[src/rtl/spi_pkg.sv]
// Shared state encoding and constants for the SPI slave control path.
package spi_pkg;

    typedef enum logic [2:0] {
        IDLE,
        GET_ADDR,
        DECODE,
        READ_LOAD,
        READ_SHIFT,
        WRITE_SHIFT,
        WRITE_COMMIT,
        DONE
    } spi_state_t;

    localparam logic RW_READ    = 1'b1;
    localparam int   DEF_ADDR_W = 7;
    localparam int   DEF_DATA_W = 8;

    function automatic int max_int(input int a, input int b);
        return (a > b) ? a : b;
    endfunction

endpackage

[src/rtl/spi_bit_counter.sv]
// Counts sclk edges within one phase; flags when the next counted edge is the last one.
// Latency: count updates 1 clk after en; tc is combinational from the count and limit.
// Backpressure: none, clr has priority over en.
module spi_bit_counter #(
    parameter int W = 4
) (
    input  logic         clk,
    input  logic         reset,
    input  logic         en,
    input  logic         clr,
    input  logic [W-1:0] limit,
    output logic [W-1:0] count,
    output logic         tc
);

    logic [W-1:0] count_q, count_d;

    always_comb begin
        count_d = count_q;
        if (clr) begin
            count_d = '0;
        end else if (en) begin
            count_d = count_q + W'(1);
        end
    end

    always_ff @(posedge clk) begin
        if (reset) begin
            count_q <= '0;
        end else begin
            count_q <= count_d;
        end
    end

    assign count = count_q;
    // High while limit-1 edges have been seen, so the caller qualifies it with the edge pulse.
    assign tc    = (count_q == (limit - W'(1)));

endmodule

[src/rtl/spi_slave_fsm_burst.sv]
// Control FSM for the SPI memory peripheral: header, read/write words, optional burst.
// Latency: addr_we 1 clk after the last header edge, dm_we 1 clk after the last write edge.
// Backpressure: none; cs high ends the transaction on the next clk.
module spi_slave_fsm_burst
    import spi_pkg::*;
#(
    parameter int ADDR_W   = DEF_ADDR_W,
    parameter int DATA_W   = DEF_DATA_W,
    parameter bit BURST_EN = 1'b1,
    parameter int CNT_W    = 8
) (
    input  logic             clk,
    input  logic             reset,
    input  logic             sclk_edge,
    input  logic             cs,
    input  logic             rw,
    output logic             miso_buff,
    output logic             dm_we,
    output logic             addr_we,
    output logic             sr_we,
    output logic             addr_inc,
    output logic             abort,
    output logic             busy,
    output logic [CNT_W-1:0] words_done
);

    localparam int H  = ADDR_W + 1;
    localparam int CW = $clog2(max_int(H, DATA_W) + 1);

    spi_state_t       state_q, state_d;
    logic [CNT_W-1:0] words_done_q, words_done_d;
    logic [CW-1:0]    bit_cnt;
    logic [CW-1:0]    bit_limit;
    logic             bit_tc;
    logic             cnt_en;
    logic             cnt_clr;
    logic             word_inc;

    assign bit_limit = (state_q == GET_ADDR) ? CW'(H) : CW'(DATA_W);

    spi_bit_counter #(
        .W(CW)
    ) u_bit_counter (
        .clk   (clk),
        .reset (reset),
        .en    (cnt_en),
        .clr   (cnt_clr),
        .limit (bit_limit),
        .count (bit_cnt),
        .tc    (bit_tc)
    );

    always_comb begin
        state_d   = state_q;
        miso_buff = 1'b0;
        dm_we     = 1'b0;
        addr_we   = 1'b0;
        sr_we     = 1'b0;
        addr_inc  = 1'b0;
        abort     = 1'b0;
        cnt_en    = 1'b0;
        word_inc  = 1'b0;

        case (state_q)
            IDLE: begin
                if (!cs) state_d = GET_ADDR;
            end
            GET_ADDR: begin
                cnt_en = sclk_edge;
                if (sclk_edge && bit_tc) state_d = DECODE;
            end
            DECODE: begin
                addr_we = 1'b1;
                state_d = (rw == RW_READ) ? READ_LOAD : WRITE_SHIFT;
            end
            READ_LOAD: begin
                sr_we   = 1'b1;
                state_d = READ_SHIFT;
            end
            READ_SHIFT: begin
                miso_buff = 1'b1;
                cnt_en    = sclk_edge;
                if (sclk_edge && bit_tc) begin
                    word_inc = 1'b1;
                    if (BURST_EN) begin
                        addr_inc = 1'b1;
                        state_d  = READ_LOAD;
                    end else begin
                        state_d  = DONE;
                    end
                end
            end
            WRITE_SHIFT: begin
                cnt_en = sclk_edge;
                if (sclk_edge && bit_tc) state_d = WRITE_COMMIT;
            end
            WRITE_COMMIT: begin
                // The memory write uses the address register before this cycle's increment.
                dm_we    = 1'b1;
                word_inc = 1'b1;
                if (BURST_EN) begin
                    addr_inc = 1'b1;
                    state_d  = WRITE_SHIFT;
                end else begin
                    state_d  = DONE;
                end
            end
            DONE: begin
                state_d = DONE;
            end
            default: begin
                state_d = IDLE;
            end
        endcase

        if (cs && (state_q != IDLE)) begin
            abort    = (state_q inside {GET_ADDR, READ_SHIFT, WRITE_SHIFT}) && (bit_cnt != '0);
            state_d  = IDLE;
            dm_we    = 1'b0;
            sr_we    = 1'b0;
            addr_inc = 1'b0;
            word_inc = 1'b0;
            cnt_en   = 1'b0;
        end

        // Reset must not leak a strobe, in particular a memory write from WRITE_COMMIT.
        if (reset) begin
            state_d   = IDLE;
            miso_buff = 1'b0;
            dm_we     = 1'b0;
            addr_we   = 1'b0;
            sr_we     = 1'b0;
            addr_inc  = 1'b0;
            abort     = 1'b0;
            word_inc  = 1'b0;
            cnt_en    = 1'b0;
        end

        cnt_clr = (state_d != state_q);

        words_done_d = words_done_q;
        if (state_d == IDLE) begin
            words_done_d = '0;
        end else if (word_inc && (words_done_q != {CNT_W{1'b1}})) begin
            words_done_d = words_done_q + CNT_W'(1);
        end
    end

    always_ff @(posedge clk) begin
        if (reset) begin
            state_q      <= IDLE;
            words_done_q <= '0;
        end else begin
            state_q      <= state_d;
            words_done_q <= words_done_d;
        end
    end

    assign busy       = (state_q != IDLE);
    assign words_done = words_done_q;

endmodule

[config.mk]
export PLATFORM = ihp-sg13g2
export DESIGN_NAME = spi_slave_fsm_burst
export DESIGN_NICKNAME = d
export VERILOG_FILES = /design/src/rtl/spi_pkg.sv /design/src/rtl/spi_bit_counter.sv /design/src/rtl/spi_slave_fsm_burst.sv
export SDC_FILE = /design/constraint.sdc
export NUM_CORES = 1
export LEC_CHECK = 0
export BUFFER_PORTS_ARGS = -buffer_cell sg13g2_buf_2
export CORE_MARGIN = 30
export CORE_UTILIZATION = 40
export DETAILED_ROUTE_END_ITERATION = 10
export GPL_ROUTABILITY_DRIVEN = 0
export GPL_TIMING_DRIVEN = 1
export PLACE_DENSITY = 0.65
export SYNTH_ARGS = -nofsm -noshare
export SYNTH_HDL_FRONTEND = slang
export SYNTH_SLANG_ARGS = --single-unit
[constraint.sdc]
create_clock -name clk -period 1.73 [get_ports clk]
set_clock_uncertainty 0.1 [all_clocks]
set_input_delay 0.4325 -clock clk [delete_from_list [all_inputs] [get_ports clk]]
set_output_delay 0.4325 -clock clk [all_outputs]
set_load 0.01 [all_outputs]
## Word level (Yosys, flattened, before mapping)

Index checks and enable logic that the tools add are counted.

- Bits in registers: 15
- Bits of input ports: 5
- Output and inout port bits: 15

- Add/subtract/negate cells: 2
- Equality and inequality tests: 10
- Muxes and demuxes: 27
- Reductions and logical operators: 12

Operators with widths:

| cell | number |
|---|---|
| $pmux 3 s8 | 1 |
| $mux 3 | 7 |
| $mux 1 | 18 |
| $eq 3x3->1 const B | 4 |
| $add 8x1->8 const B | 1 |
| $ne 8x8->1 const B | 1 |
| $eq 3x2->1 const B | 2 |
| $logic_not 3->1 | 2 |
| $reduce_bool 3->1 | 2 |
| $add 4x1->4 const B | 1 |
| $eq 4x3->1 const B | 1 |
| $logic_and 1x1->1 | 4 |
| $reduce_bool 4->1 | 1 |
| $reduce_or 2->1 | 2 |
| $eq 3x1->1 const B | 1 |
| $ne 3x3->1 | 1 |
| $reduce_or 3->1 | 1 |
| $pmux 1 s2 | 1 |

## Logic depth before layout (Yosys ltp)

Gate-level depths: netlist (run 1).

- Word-level depth: 8
- Depth in mapped cells: 6
- Mapped depth without buffers: 5

## Modules after synthesis

Synthesis (run 1) repeated with hierarchy kept, for this count alone.

- Cells, all modules: 119
- Area, all modules: 1721.8 µm²

By module, submodules not included:

| module | times used | cells each | area each (µm²) |
|---|---|---|---|
| spi_slave_fsm_burst | 1 | 91 | 1262.8 |
| spi_bit_counter | 1 | 28 | 459.0 |

## Least setup slack after synthesis (run 1)

OpenSTA, ideal clock, no wires.

- Kind: input to output
- Start point: in cs
- End point: out dm_we
- Data arrival time: 0.944 ns
- Setup slack: 0.253 ns
- Cell stages on the path: 4
- Buffers on the path: 2
- Cells stage by stage: or2_1 buf_1 buf_1 nor3_1

- Longest elaborated chain between the ends: 3

RTL lines:

| what | RTL line | text |
|---|---|---|
| start: declaration | spi_slave_fsm_burst.sv:15 | `input logic cs,` |
| $logic_and 1x1->1 | spi_slave_fsm_burst.sv:116 | `if (cs && (state_q != IDLE)) begin` |
| $mux 1 | spi_slave_fsm_burst.sv:116 |  |
| $mux 1 | spi_slave_fsm_burst.sv:127 | `if (reset) begin` |
| end: declaration | spi_slave_fsm_burst.sv:18 | `output logic dm_we,` |

No other way between the ends.

## Worst setup path in the final report (run 1)

- Start point: in sclk_edge
- End point: out addr_inc

- Longest elaborated chain between the ends: 5

RTL lines:

| what | RTL line | text |
|---|---|---|
| start: declaration | spi_slave_fsm_burst.sv:14 | `input logic sclk_edge,` |
| $logic_and 1x1->1 | spi_slave_fsm_burst.sv:83 | `if (sclk_edge && bit_tc) begin` |
| $mux 1 | spi_slave_fsm_burst.sv:83 |  |
| $pmux 1 s2 | spi_slave_fsm_burst.sv:64 | `case (state_q)` |
| $mux 1 | spi_slave_fsm_burst.sv:116 |  |
| $mux 1 | spi_slave_fsm_burst.sv:127 |  |
| end: declaration | spi_slave_fsm_burst.sv:21 | `output logic addr_inc,` |

No other way between the ends.

==> results of run 1 <==
## state kept, by name, indices dropped and copies added, names as in the netlist
register             cells
words_done               8
u_bit_counter.count      4
state_q                  3
## worst max-delay path: cells and delay by family
family / cells / cell delay [ns]
and+or+nand+nor: 2 / 0.27
AOI/OAI and AO/OA: 1 / 0.19
buffers and inverters: 2 / 0.16
## stage by stage
step | util, % | cells | worst slack, ns | cell area (um^2)
finish | 51.4 | 148 | 0.146 | 1980
CTS | 51.4 | 148 | 0.136 | 1980
detailed placement | 50.0 | 142 | 0.126 | 1930
floorplan | - | 122 | 0.253 | 1750
global route | 51.4 | 148 | 0.0884 | 1980
global placement | 50.0 | 142 | 0.132 | 1930
## report_power, final
group | switching [W] | internal (W) | total (W)
sequential | 0.00000159 | 0.000468 | 0.000470
clock | 0.0000776 | 0.0000588 | 0.000137
combinational | 0.0000177 | 0.00000942 | 0.0000272
total | 0.0000969 | 0.000536 | 0.000633
## worst max-delay path by stage
stage,to,slack (ns)
2_1_floorplan,dm_we,0.25
4_1_cts,addr_inc,0.14
3_3_place_gp,words_done[2],0.13
3_5_place_dp,words_done[2],0.13
6_report,addr_inc,0.15
5_1_grt,abort,0.09
## kinds of logic after synthesis
| kind of cell | Yosys count | share of synthesized area, % |
|---|---|---|
| compound gates | 18 | 11.3 |
| flops | 15 | 44.5 |
| mux | 2 | 2.20 |
| xor+xnor | 7 | 6.15 |
| other cells | 1 | 0.440 |
| buf+inv | 9 | 3.85 |
| simple gates | 56 | 31.5 |
## layer usage
layer	vias up	share of wire [%]	wire length [um]
Metal5	-	0	0
Metal1	452	-	-
Metal4	0	0.093	3
Metal2	342	62	1990
Metal3	2	38	1230
## cells in the mapped netlist
master	count
nand2_1	9
nor4_1	3
inv_1	5
xor2_1	4
tiehi	1
nand3b_1	1
nor2b_1	1
and4_1	1
nand3_1	5
o21ai_1	6
inv_2	1
xnor2_1	3
buf_4	1
nor4_2	1
nand4_1	2
a21oi_1	6
nand2b_1	2
a221oi_1	2
and3_2	1
nor2_1	14
a22oi_1	1
mux2_1	2
dfrbpq_1	15
or2_1	1
nor3_1	5
and2_1	5
nand2b_2	1
buf_1	2
and3_1	2
or3_1	2
a21o_1	3
## area by class of cell
cell class / instances / share of cell area (%)
sequential: 15 / 37.1
timing repair buffer: 23 / 10.5
clock buffer: 5 / 2.29
multi-input combinational: 83 / 42.6
tie: 15 / 5.49
clock inverter: 1 / 0.274
inverter: 6 / 1.74
==> key figures, run 1 <==
STA
  • Worst hold margin: 0.226 ns
  • Fmax: 631 MHz
  • Max-fanout violation count: 0
  • Final hold vios: 0
  • Minimum clock period after layout: 1.58 ns
  • Final Cycle Share: 91.6%
  • Pins Over Slew Limit: 0
  • RSZ-0062 raised after global routing: false
  • Worst-Margin Slew: 0.295 ns
  • Setup-failing EPs final: 0
  • Max_slew headroom: 88.2%
  • Total negative slack: 0 ns

Worst setup path
  • Reg-to-Reg End: words_done[2]
  • Critical Path Start Type: primary input
  • Crit path top cell by count: buf_2
  • RR Startpoint: u_bit_counter.count[1]
  • Critical Path Start: sclk_edge
  • Crit-path slowest cell: o21ai_1
  • WS Path Type: in2out
  • WP data arrival: 1.05 ns
  • R2R setup slack: 0.38 ns
  • Worst-path fanout max: 4
  • WP data required: 1.20 ns
  • CP endpoint kind: output port
  • Worst-path cell chain: buf_2, nand3b_1, o21ai_1, and2_1, buf_2
  • Max incr delay on CP: 0.19 ns
  • R2R cell count: 6

Synth
  • Post-synthesis sequential area ratio: 44.5%
  • Yosys top cell area share: 44.5%
  • Synth Warn #: 1
  • Synth unique cells: 31
  • Syn Std Cell Area: 1650 um^2
  • Post-Syn Instances: 108
  • Yosys reg bits: 15
  • Top post-synthesis cells by area: dfrbpq_1 45%, nor2_1 6.2%, nand2_1 4.0%, xor2_1 3.5%, a21oi_1 3.3%
  • Syn avg cell area: 15.3 um^2
  • Area leader, netlist: dfrbpq_1

Clocking
  • H-Tree Level Count: 2
  • Max Root-Sink Buffers: 2
  • TritonCTS buffer count: 5
  • Cts hold-fix bufs: 0
  • Post-CTS setup buffers: 0
  • Reg clk slew, reported paths: 0.05 ns
  • Worst skew pair latency: 0.18 ns
  • Clk root buf: buf_2
  • CTS tree: built
  • Sink Count: 15
  • PostCTS Resize Cnt: 0

Finish
  • Fin nets: 154
  • Fillcell total: 240
  • Share of layout cells above drive strength 1: 19.6%
  • Reg area: 735 um^2
  • Commonest non-fill, non-tap cell in the layout: buf_2
  • Area of the multi-input gates: 846 um^2
  • Most frequent cells in the layout: 24 x buf_2, 15 x dfrbpq_1, 15 x tiehi
  • Area added between synthesis and finish: 20.1%
  • Antenna cells: 0

Min path
  • Hold EP: words_done[7]
  • Hold WC Path Type: reg2reg
  • Hold Crit Start: words_done[7]
  • Hold Path Stages: 2

Die
  • Die width: 124 um
  • Die ar.: 15400 um^2
  • Tap Cells: 0
  • Core Area: 3860 um^2
  • Die height: 124 um
  • IO Pins: 20
  • Row Count: 16
  • Initial Util: 42.8%

Pwr
  • Worst IR Drop VDD: 2530 uV
  • PwrDens: 319 nW/um^2
  • Tot Pwr: 0.000633 W
  • Pleak: 122 nW

Routing
  • First-pass detailed-route iteration total: 4
  • Wire length per cell: 21.8 um
  • Final WL: 3.22 mm
  • Number of DRC markers in iteration 0: 26
  • Vias per Instance: 5.38
  • Detail Route Antenna Nets: 0
  • Vias: 796
  • Drc violations: 0

Placed design
  • Port Buffers: 19
  • Post-DP HPWL: 2.61 mm

Global routing
  • First-pass GRT wire length: 5.16 mm
  • Grt Metal4 use: 0%
  • Most used routing layer: Metal2
  • Metal3 Usage GRT: 4.41%
  • Total grt overflow: 0
  • Initial antenna violation count: 0
  • Largest net degree at the start of global routing: 9
  • Vias in the first global route: 834
  • GRT Total Usage: 3.05%
  • Metal2 usage: 8.22%

Status
  • Outcome: finished clean

Job
  • Max cap viols: 0
(Power assumes the default switching activity.)
==> run 2: changes to the inputs <==
Settings changed: SETUP_SLACK_MARGIN from default to 0.3.
==> key figures, run 2 (synthesis gave the netlist of run 1 again) <==
Die
  • Die width: 124 um (unchanged)
  • Die ar.: 15400 um^2 (unchanged)
  • IO Pins: 20 (unchanged)
  • Die height: 124 um (unchanged)
  • Core Area: 3860 um^2 (unchanged)
  • Initial Util: 42.8% (unchanged)
  • Tap Cells: 0 (unchanged)
  • Row Count: 16 (unchanged)

Finish
  • Share of layout cells above drive strength 1: 24.7% (+5.1 points)
  • Antenna cells: 0 (unchanged)
  • Final Util: 61.4% (+10 points)
  • Largest register FFs: 8 (unchanged)
  • Reg area: 740 um^2 (+0.74%)
  • Most frequent cells in the layout: 27 x buf_1, 21 x buf_2, 15 x tiehi
  • Area added between synthesis and finish: 43.6%
  • Commonest non-fill, non-tap cell in the layout: buf_1
  • Fillcell total: 208 (-13%)
  • Area of the multi-input gates: 889 um^2 (+5.2%)
  • Fin nets: 180 (+17%)

Worst setup path
  • Critical Path Start Type: primary input
  • WP data arrival: 0.97 ns (-0.08 ns)
  • Crit-path slowest cell: and2_2
  • CP endpoint kind: output port
  • WP data required: 1.20 ns (about the same)
  • Max incr delay on CP: 0.16 ns (-0.03 ns)
  • WS Path Type: in2out
  • Worst-path fanout max: 2 (-2)
  • Worst-path cell chain: buf_16, nand3b_1, o21ai_1, and2_2, buf_8

Clocking
  • Reg clk slew, reported paths: 0.05 ns (about the same)
  • CTS tree: built
  • Sink Count: 15 (unchanged)
  • TritonCTS buffer count: 5 (unchanged)
  • Worst skew pair latency: 0.18 ns (about the same)
  • Clk root buf: buf_2
  • Max Root-Sink Buffers: 2 (unchanged)
  • Cts hold-fix bufs: 0 (unchanged)
  • H-Tree Level Count: 2 (unchanged)

STA
  • Final Cycle Share: 86.6% (-4.9 points)
  • Worst-Margin Slew: 0.179 ns (-0.116 ns)
  • Minimum clock period after layout: 1.50 ns (-0.0852 ns)
  • Fmax: 667 MHz (+5.7%)
  • RSZ-0062 raised after global routing: true
  • Total negative slack: 0 ns (unchanged)
  • Pins Over Slew Limit: 0 (unchanged)
  • Final hold vios: 0 (unchanged)
  • Max_slew headroom: 92.9% (+4.6 points)
  • Setup-failing EPs final: 0 (unchanged)
  • Max-fanout violation count: 0 (unchanged)

Global routing
  • First-pass GRT wire length: 5.31 mm (+2.9%)
  • Initial antenna violation count: 0 (unchanged)
  • Largest net degree at the start of global routing: 9 (unchanged)
  • Total grt overflow: 0 (unchanged)
  • Vias in the first global route: 872 (+4.6%)
  • GRT Total Usage: 3.14% (+0.090 points)

Routing
  • First-pass detailed-route iteration total: 4 (unchanged)
  • Number of DRC markers in iteration 0: 52 (+100%)
  • Wire length per cell: 21.0 um (-3.8%)
  • Final WL: 3.65 mm (+13%)
  • Vias: 942 (+18%)
  • Drc violations: 0 (unchanged)
  • Vias per Instance: 5.41 (+0.66%)
  • Detail Route Antenna Nets: 0 (unchanged)

Job
  • Max cap viols: 0 (unchanged)

Pwr
  • Worst IR Drop VDD: 1900 uV (-25%)
  • PwrDens: 276 nW/um^2 (-14%)
  • Pleak: 107 nW (-12%)

Status
  • Outcome: finished clean

Placed design
  • Post-DP HPWL: 2.49 mm (-4.6%)
  • Port Buffers: 19 (unchanged)

Min path
  • Hold WC Path Type: reg2reg
==> run 2: changes by cell type in the layout (fill, tap and decap cells not counted), sizes merged <==
cell  previous run  this run
buf             28        54
==> run 2: metrics by stage <==
stage | total power [W] | cells | hold slack (ns) | setup WS [ns] | cell area (um^2)
floorplan | 0.000493 | 122 | 0.214 | 0.310 | 1770
detailed placement | 0.000503 | 142 | 0.215 | 0.141 | 1950
global route | 0.000678 | 174 | 0.262 | 0.181 | 2370
finish | 0.000654 | 174 | 0.229 | 0.231 | 2370
global placement | 0.000503 | 142 | 0.203 | 0.134 | 1950
CTS | 0.000649 | 163 | 0.232 | 0.249 | 2230
==> run 2: per-layer routing <==
metal	routed length [um]	global-route usage, %	vias up
Metal4	81	0	0
Metal2	2260	8.84	415
Metal5	0	0	-
Metal3	1310	4.25	23
Metal1	-	-	504
==> run 2: cell type report <==
class | instances | area share (%)
clock inverters | 1 | 0.230
repair buffers | 49 | 23.1
multi-input cells | 83 | 37.5
clock buffers | 5 | 1.91
tie cells | 15 | 4.59
inverters | 6 | 1.45
flip-flops and latches | 15 | 31.2
==> run 2: final timing paths <==
path | slack [ns] | endpoint | start | cells after the start
setup / recovery | 0.23 | addr_inc | sclk_edge | 5
hold / removal | 0.23 | words_done[1] | words_done[1] | 1
setup reg to reg | 0.31 | state_q[0] | u_bit_counter.count[2] | 12
hold reg to reg | 0.23 | words_done[1] | words_done[1] | 1
==> run 2: worst max-delay path: cells and delay by family <==
kind	cells	cell delay (ns)
compound gates	1	0.15
buf+inv	2	0.13
simple gates	2	0.26
==> run 2: where the power goes <==
part / internal, W / switching (W)
sequential: 0.000469 / 0.00000139
clock: 0.0000587 / 0.0000765
combinational: 0.0000268 / 0.0000213
==> run 2: repair_timing <==
item	CTS	global route
endpoints found under the setup margin	5	14
resized for setup	14	7
setup buffers	15	11
pin swaps	6	8
==> run 3: changes to the inputs <==
Settings changed: BUFFER_PORTS_ARGS -buffer_cell sg13g2_buf_2 to -buffer_cell sg13g2_buf_1.
==> key figures, run 3 (synthesis gave the netlist of run 1 again) <==
Die
  • IO Pins: 20 (unchanged)
  • Tap Cells: 0 (unchanged)
  • Die width: 124 um (unchanged)
  • Initial Util: 42.8% (unchanged)
  • Row Count: 16 (unchanged)
  • Die height: 124 um (unchanged)
  • Core Area: 3860 um^2 (unchanged)
  • Die ar.: 15400 um^2 (unchanged)

Clocking
  • TritonCTS buffer count: 5 (unchanged)
  • Clk root buf: buf_2
  • Sink Count: 15 (unchanged)
  • Cts hold-fix bufs: 0 (unchanged)
  • CTS tree: built
  • Worst skew pair latency: 0.19 ns (about the same)
  • Max Root-Sink Buffers: 2 (unchanged)
  • Reg clk slew, reported paths: 0.05 ns (about the same)
  • H-Tree Level Count: 2 (unchanged)

STA
  • RSZ-0062 raised after global routing: true
  • Final hold vios: 0 (unchanged)
  • Final Cycle Share: 84.6% (-2.0 points)
  • Pins Over Slew Limit: 0 (unchanged)
  • Fmax: 683 MHz (+2.4%)
  • Setup-failing EPs final: 0 (unchanged)
  • Total negative slack: 0 ns (unchanged)
  • Max_slew headroom: 91.9% (-0.96 points)
  • Worst-Margin Slew: 0.203 ns (+0.0240 ns)
  • Minimum clock period after layout: 1.46 ns (-0.0349 ns)
  • Max-fanout violation count: 0 (unchanged)

Worst setup path
  • CP endpoint kind: output port
  • Worst-path fanout max: 2 (unchanged)
  • End point of the critical path: addr_inc
  • WP data required: 1.20 ns (about the same)
  • R2R setup slack: 0.33 ns (+0.02 ns)
  • Worst-path cell chain: buf_16, nand3b_1, o21ai_1, and2_2, buf_8
  • Reg-to-Reg End: state_q[0]
  • Critical Path Start Type: primary input
  • RR Startpoint: u_bit_counter.count[2]
  • Max incr delay on CP: 0.15 ns (about the same)
  • R2R cell count: 12 (unchanged)
  • Critical Path Start: sclk_edge
  • WS Path Type: in2out
  • Crit-path slowest cell: and2_2
  • WP data arrival: 0.93 ns (-0.04 ns)

Finish
  • Share of layout cells above drive strength 1: 20.9% (-3.8 points)
  • Fillcell total: 217 (+4.3%)
  • Largest register FFs: 8 (unchanged)
  • Commonest non-fill, non-tap cell in the layout: buf_1
  • Most frequent cells in the layout: 34 x buf_1, 15 x tiehi, 13 x buf_2
  • Area added between synthesis and finish: 40.8%
  • Final Instance Count excl. Fillers: 172 (-1.1%)
  • Antenna cells: 0 (unchanged)
  • Fin nets: 178 (-1.1%)

Pwr
  • Clock Power Share: 21.8% (+1.1 points)
  • Sw Share: 16.4% (+1.2 points)
  • Combinational Power Share: 6.6% (-0.8 points)
  • Sequential power share: 71.5% (-0.4 points)
  • Int Pwr: 0.000549 W (-0.95%)
  • Worst IR Drop VDD: 2520 uV (+32%)
  • PwrDens: 283 nW/um^2 (+2.5%)
  • NetSw: 0.000108 W (+8.7%)
  • Pleak: 105 nW (-1.9%)

Status
  • Outcome: finished clean

Routing
  • Drc violations: 0 (unchanged)
  • Wire length per cell: 24.1 um (+15%)
  • First-pass detailed-route iteration total: 4 (unchanged)
  • Vias: 1006 (+6.8%)
  • Vias per Instance: 5.85 (+8.0%)
  • Detail Route Antenna Nets: 0 (unchanged)
  • Final WL: 4.15 mm (+14%)
  • Number of DRC markers in iteration 0: 125 (+140%)

Global routing
  • GRT Total Usage: 3.38% (+0.24 points)
  • Metal3 Usage GRT: 4.20% (-0.046 points)
  • Total grt overflow: 0 (unchanged)
  • Metal2 usage: 9.99% (+1.1 points)
  • Largest net degree at the start of global routing: 9 (unchanged)
  • Vias in the first global route: 880 (+0.92%)
  • First-pass GRT wire length: 5.66 mm (+6.7%)
  • Initial antenna violation count: 0 (unchanged)
  • Grt Metal4 use: 0% (unchanged)
  • Most used routing layer: Metal2

Min path
  • Hold Path Stages: 2 (+1)
  • Hold WC Path Type: reg2reg

Placed design
  • Placed Instances: 143 (+0.70%)
  • Port Buffers: 19 (unchanged)
  • Post-DP HPWL: 2.66 mm (+6.9%)

Job
  • Max cap viols: 0 (unchanged)
==> run 3: changes by cell type in the layout (fill, tap and decap cells not counted), sizes merged <==
| cell | delta |
|---|---|
| buf | -2 |
==> run 3: per-layer routing <==
metal   routed length (um)  up-vias  share of wire, %
Metal5                   7        -              0.17
Metal3                1380       56                33
Metal1                   -      500                 -
Metal2                2530      448                61
Metal4                 221        2               5.3
==> run 3: layout make-up <==
cell class	instances	area [um^2]	share of cell area, %
multi-input combinational	83	909	39.1
sequential	15	740	31.9
timing repair buffer	47	481	20.7
tie	15	109	4.68
clock buffer	5	45.4	1.95
inverter	6	34.5	1.48
clock inverter	1	5.44	0.234
==> run 3: worst min-delay path by stage <==
stage                  startpoint       endpoint  slack (ns)
finish                 state_q[1]     state_q[0]        0.23
global route           state_q[1]     state_q[0]        0.25
CTS                 words_done[7]  words_done[7]        0.23
detailed placement  words_done[7]  words_done[7]        0.22
global placement    words_done[7]  words_done[7]        0.21
floorplan           words_done[7]  words_done[7]        0.21
==> run 3: critical path, delay by kind of cell <==
family | cells | cell delay, ns
and+or+nand+nor | 2 | 0.24
buffers and inverters | 2 | 0.13
AOI/OAI and AO/OA | 1 | 0.13
==> run 3: timing repair <==
item / CTS / global route
gates resized for setup: 22 / 11
pin swaps: 6 / 5
setup buffers: 16 / 7
endpoints found under the setup margin: 7 / 13
==> run 3: metrics by stage <==
stage | utilization [%] | cell area [um^2] | worst slack, ns | hold slack [ns] | total power [W]
detailed placement | 49.5 | 1910 | 0.0721 | 0.220 | 0.000501
finish | 60.2 | 2320 | 0.266 | 0.234 | 0.000657
global route | 60.2 | 2320 | 0.201 | 0.249 | 0.000677
global placement | 49.5 | 1910 | 0.164 | 0.206 | 0.000501
floorplan | - | 1770 | 0.310 | 0.214 | 0.000493
CTS | 57.0 | 2200 | 0.259 | 0.234 | 0.000651
==> run 3: power by group through the flow <==
stage | clock network (W) | logic (W) | registers, W
2_1_floorplan | 0 | 0.0000168 | 0.000476
3_3_place_gp | 0 | 0.0000241 | 0.000477
3_5_place_dp | 0 | 0.0000246 | 0.000477
4_1_cts | 0.000145 | 0.0000364 | 0.000470
5_1_grt | 0.000160 | 0.0000473 | 0.000469
6_report | 0.000143 | 0.0000437 | 0.000470
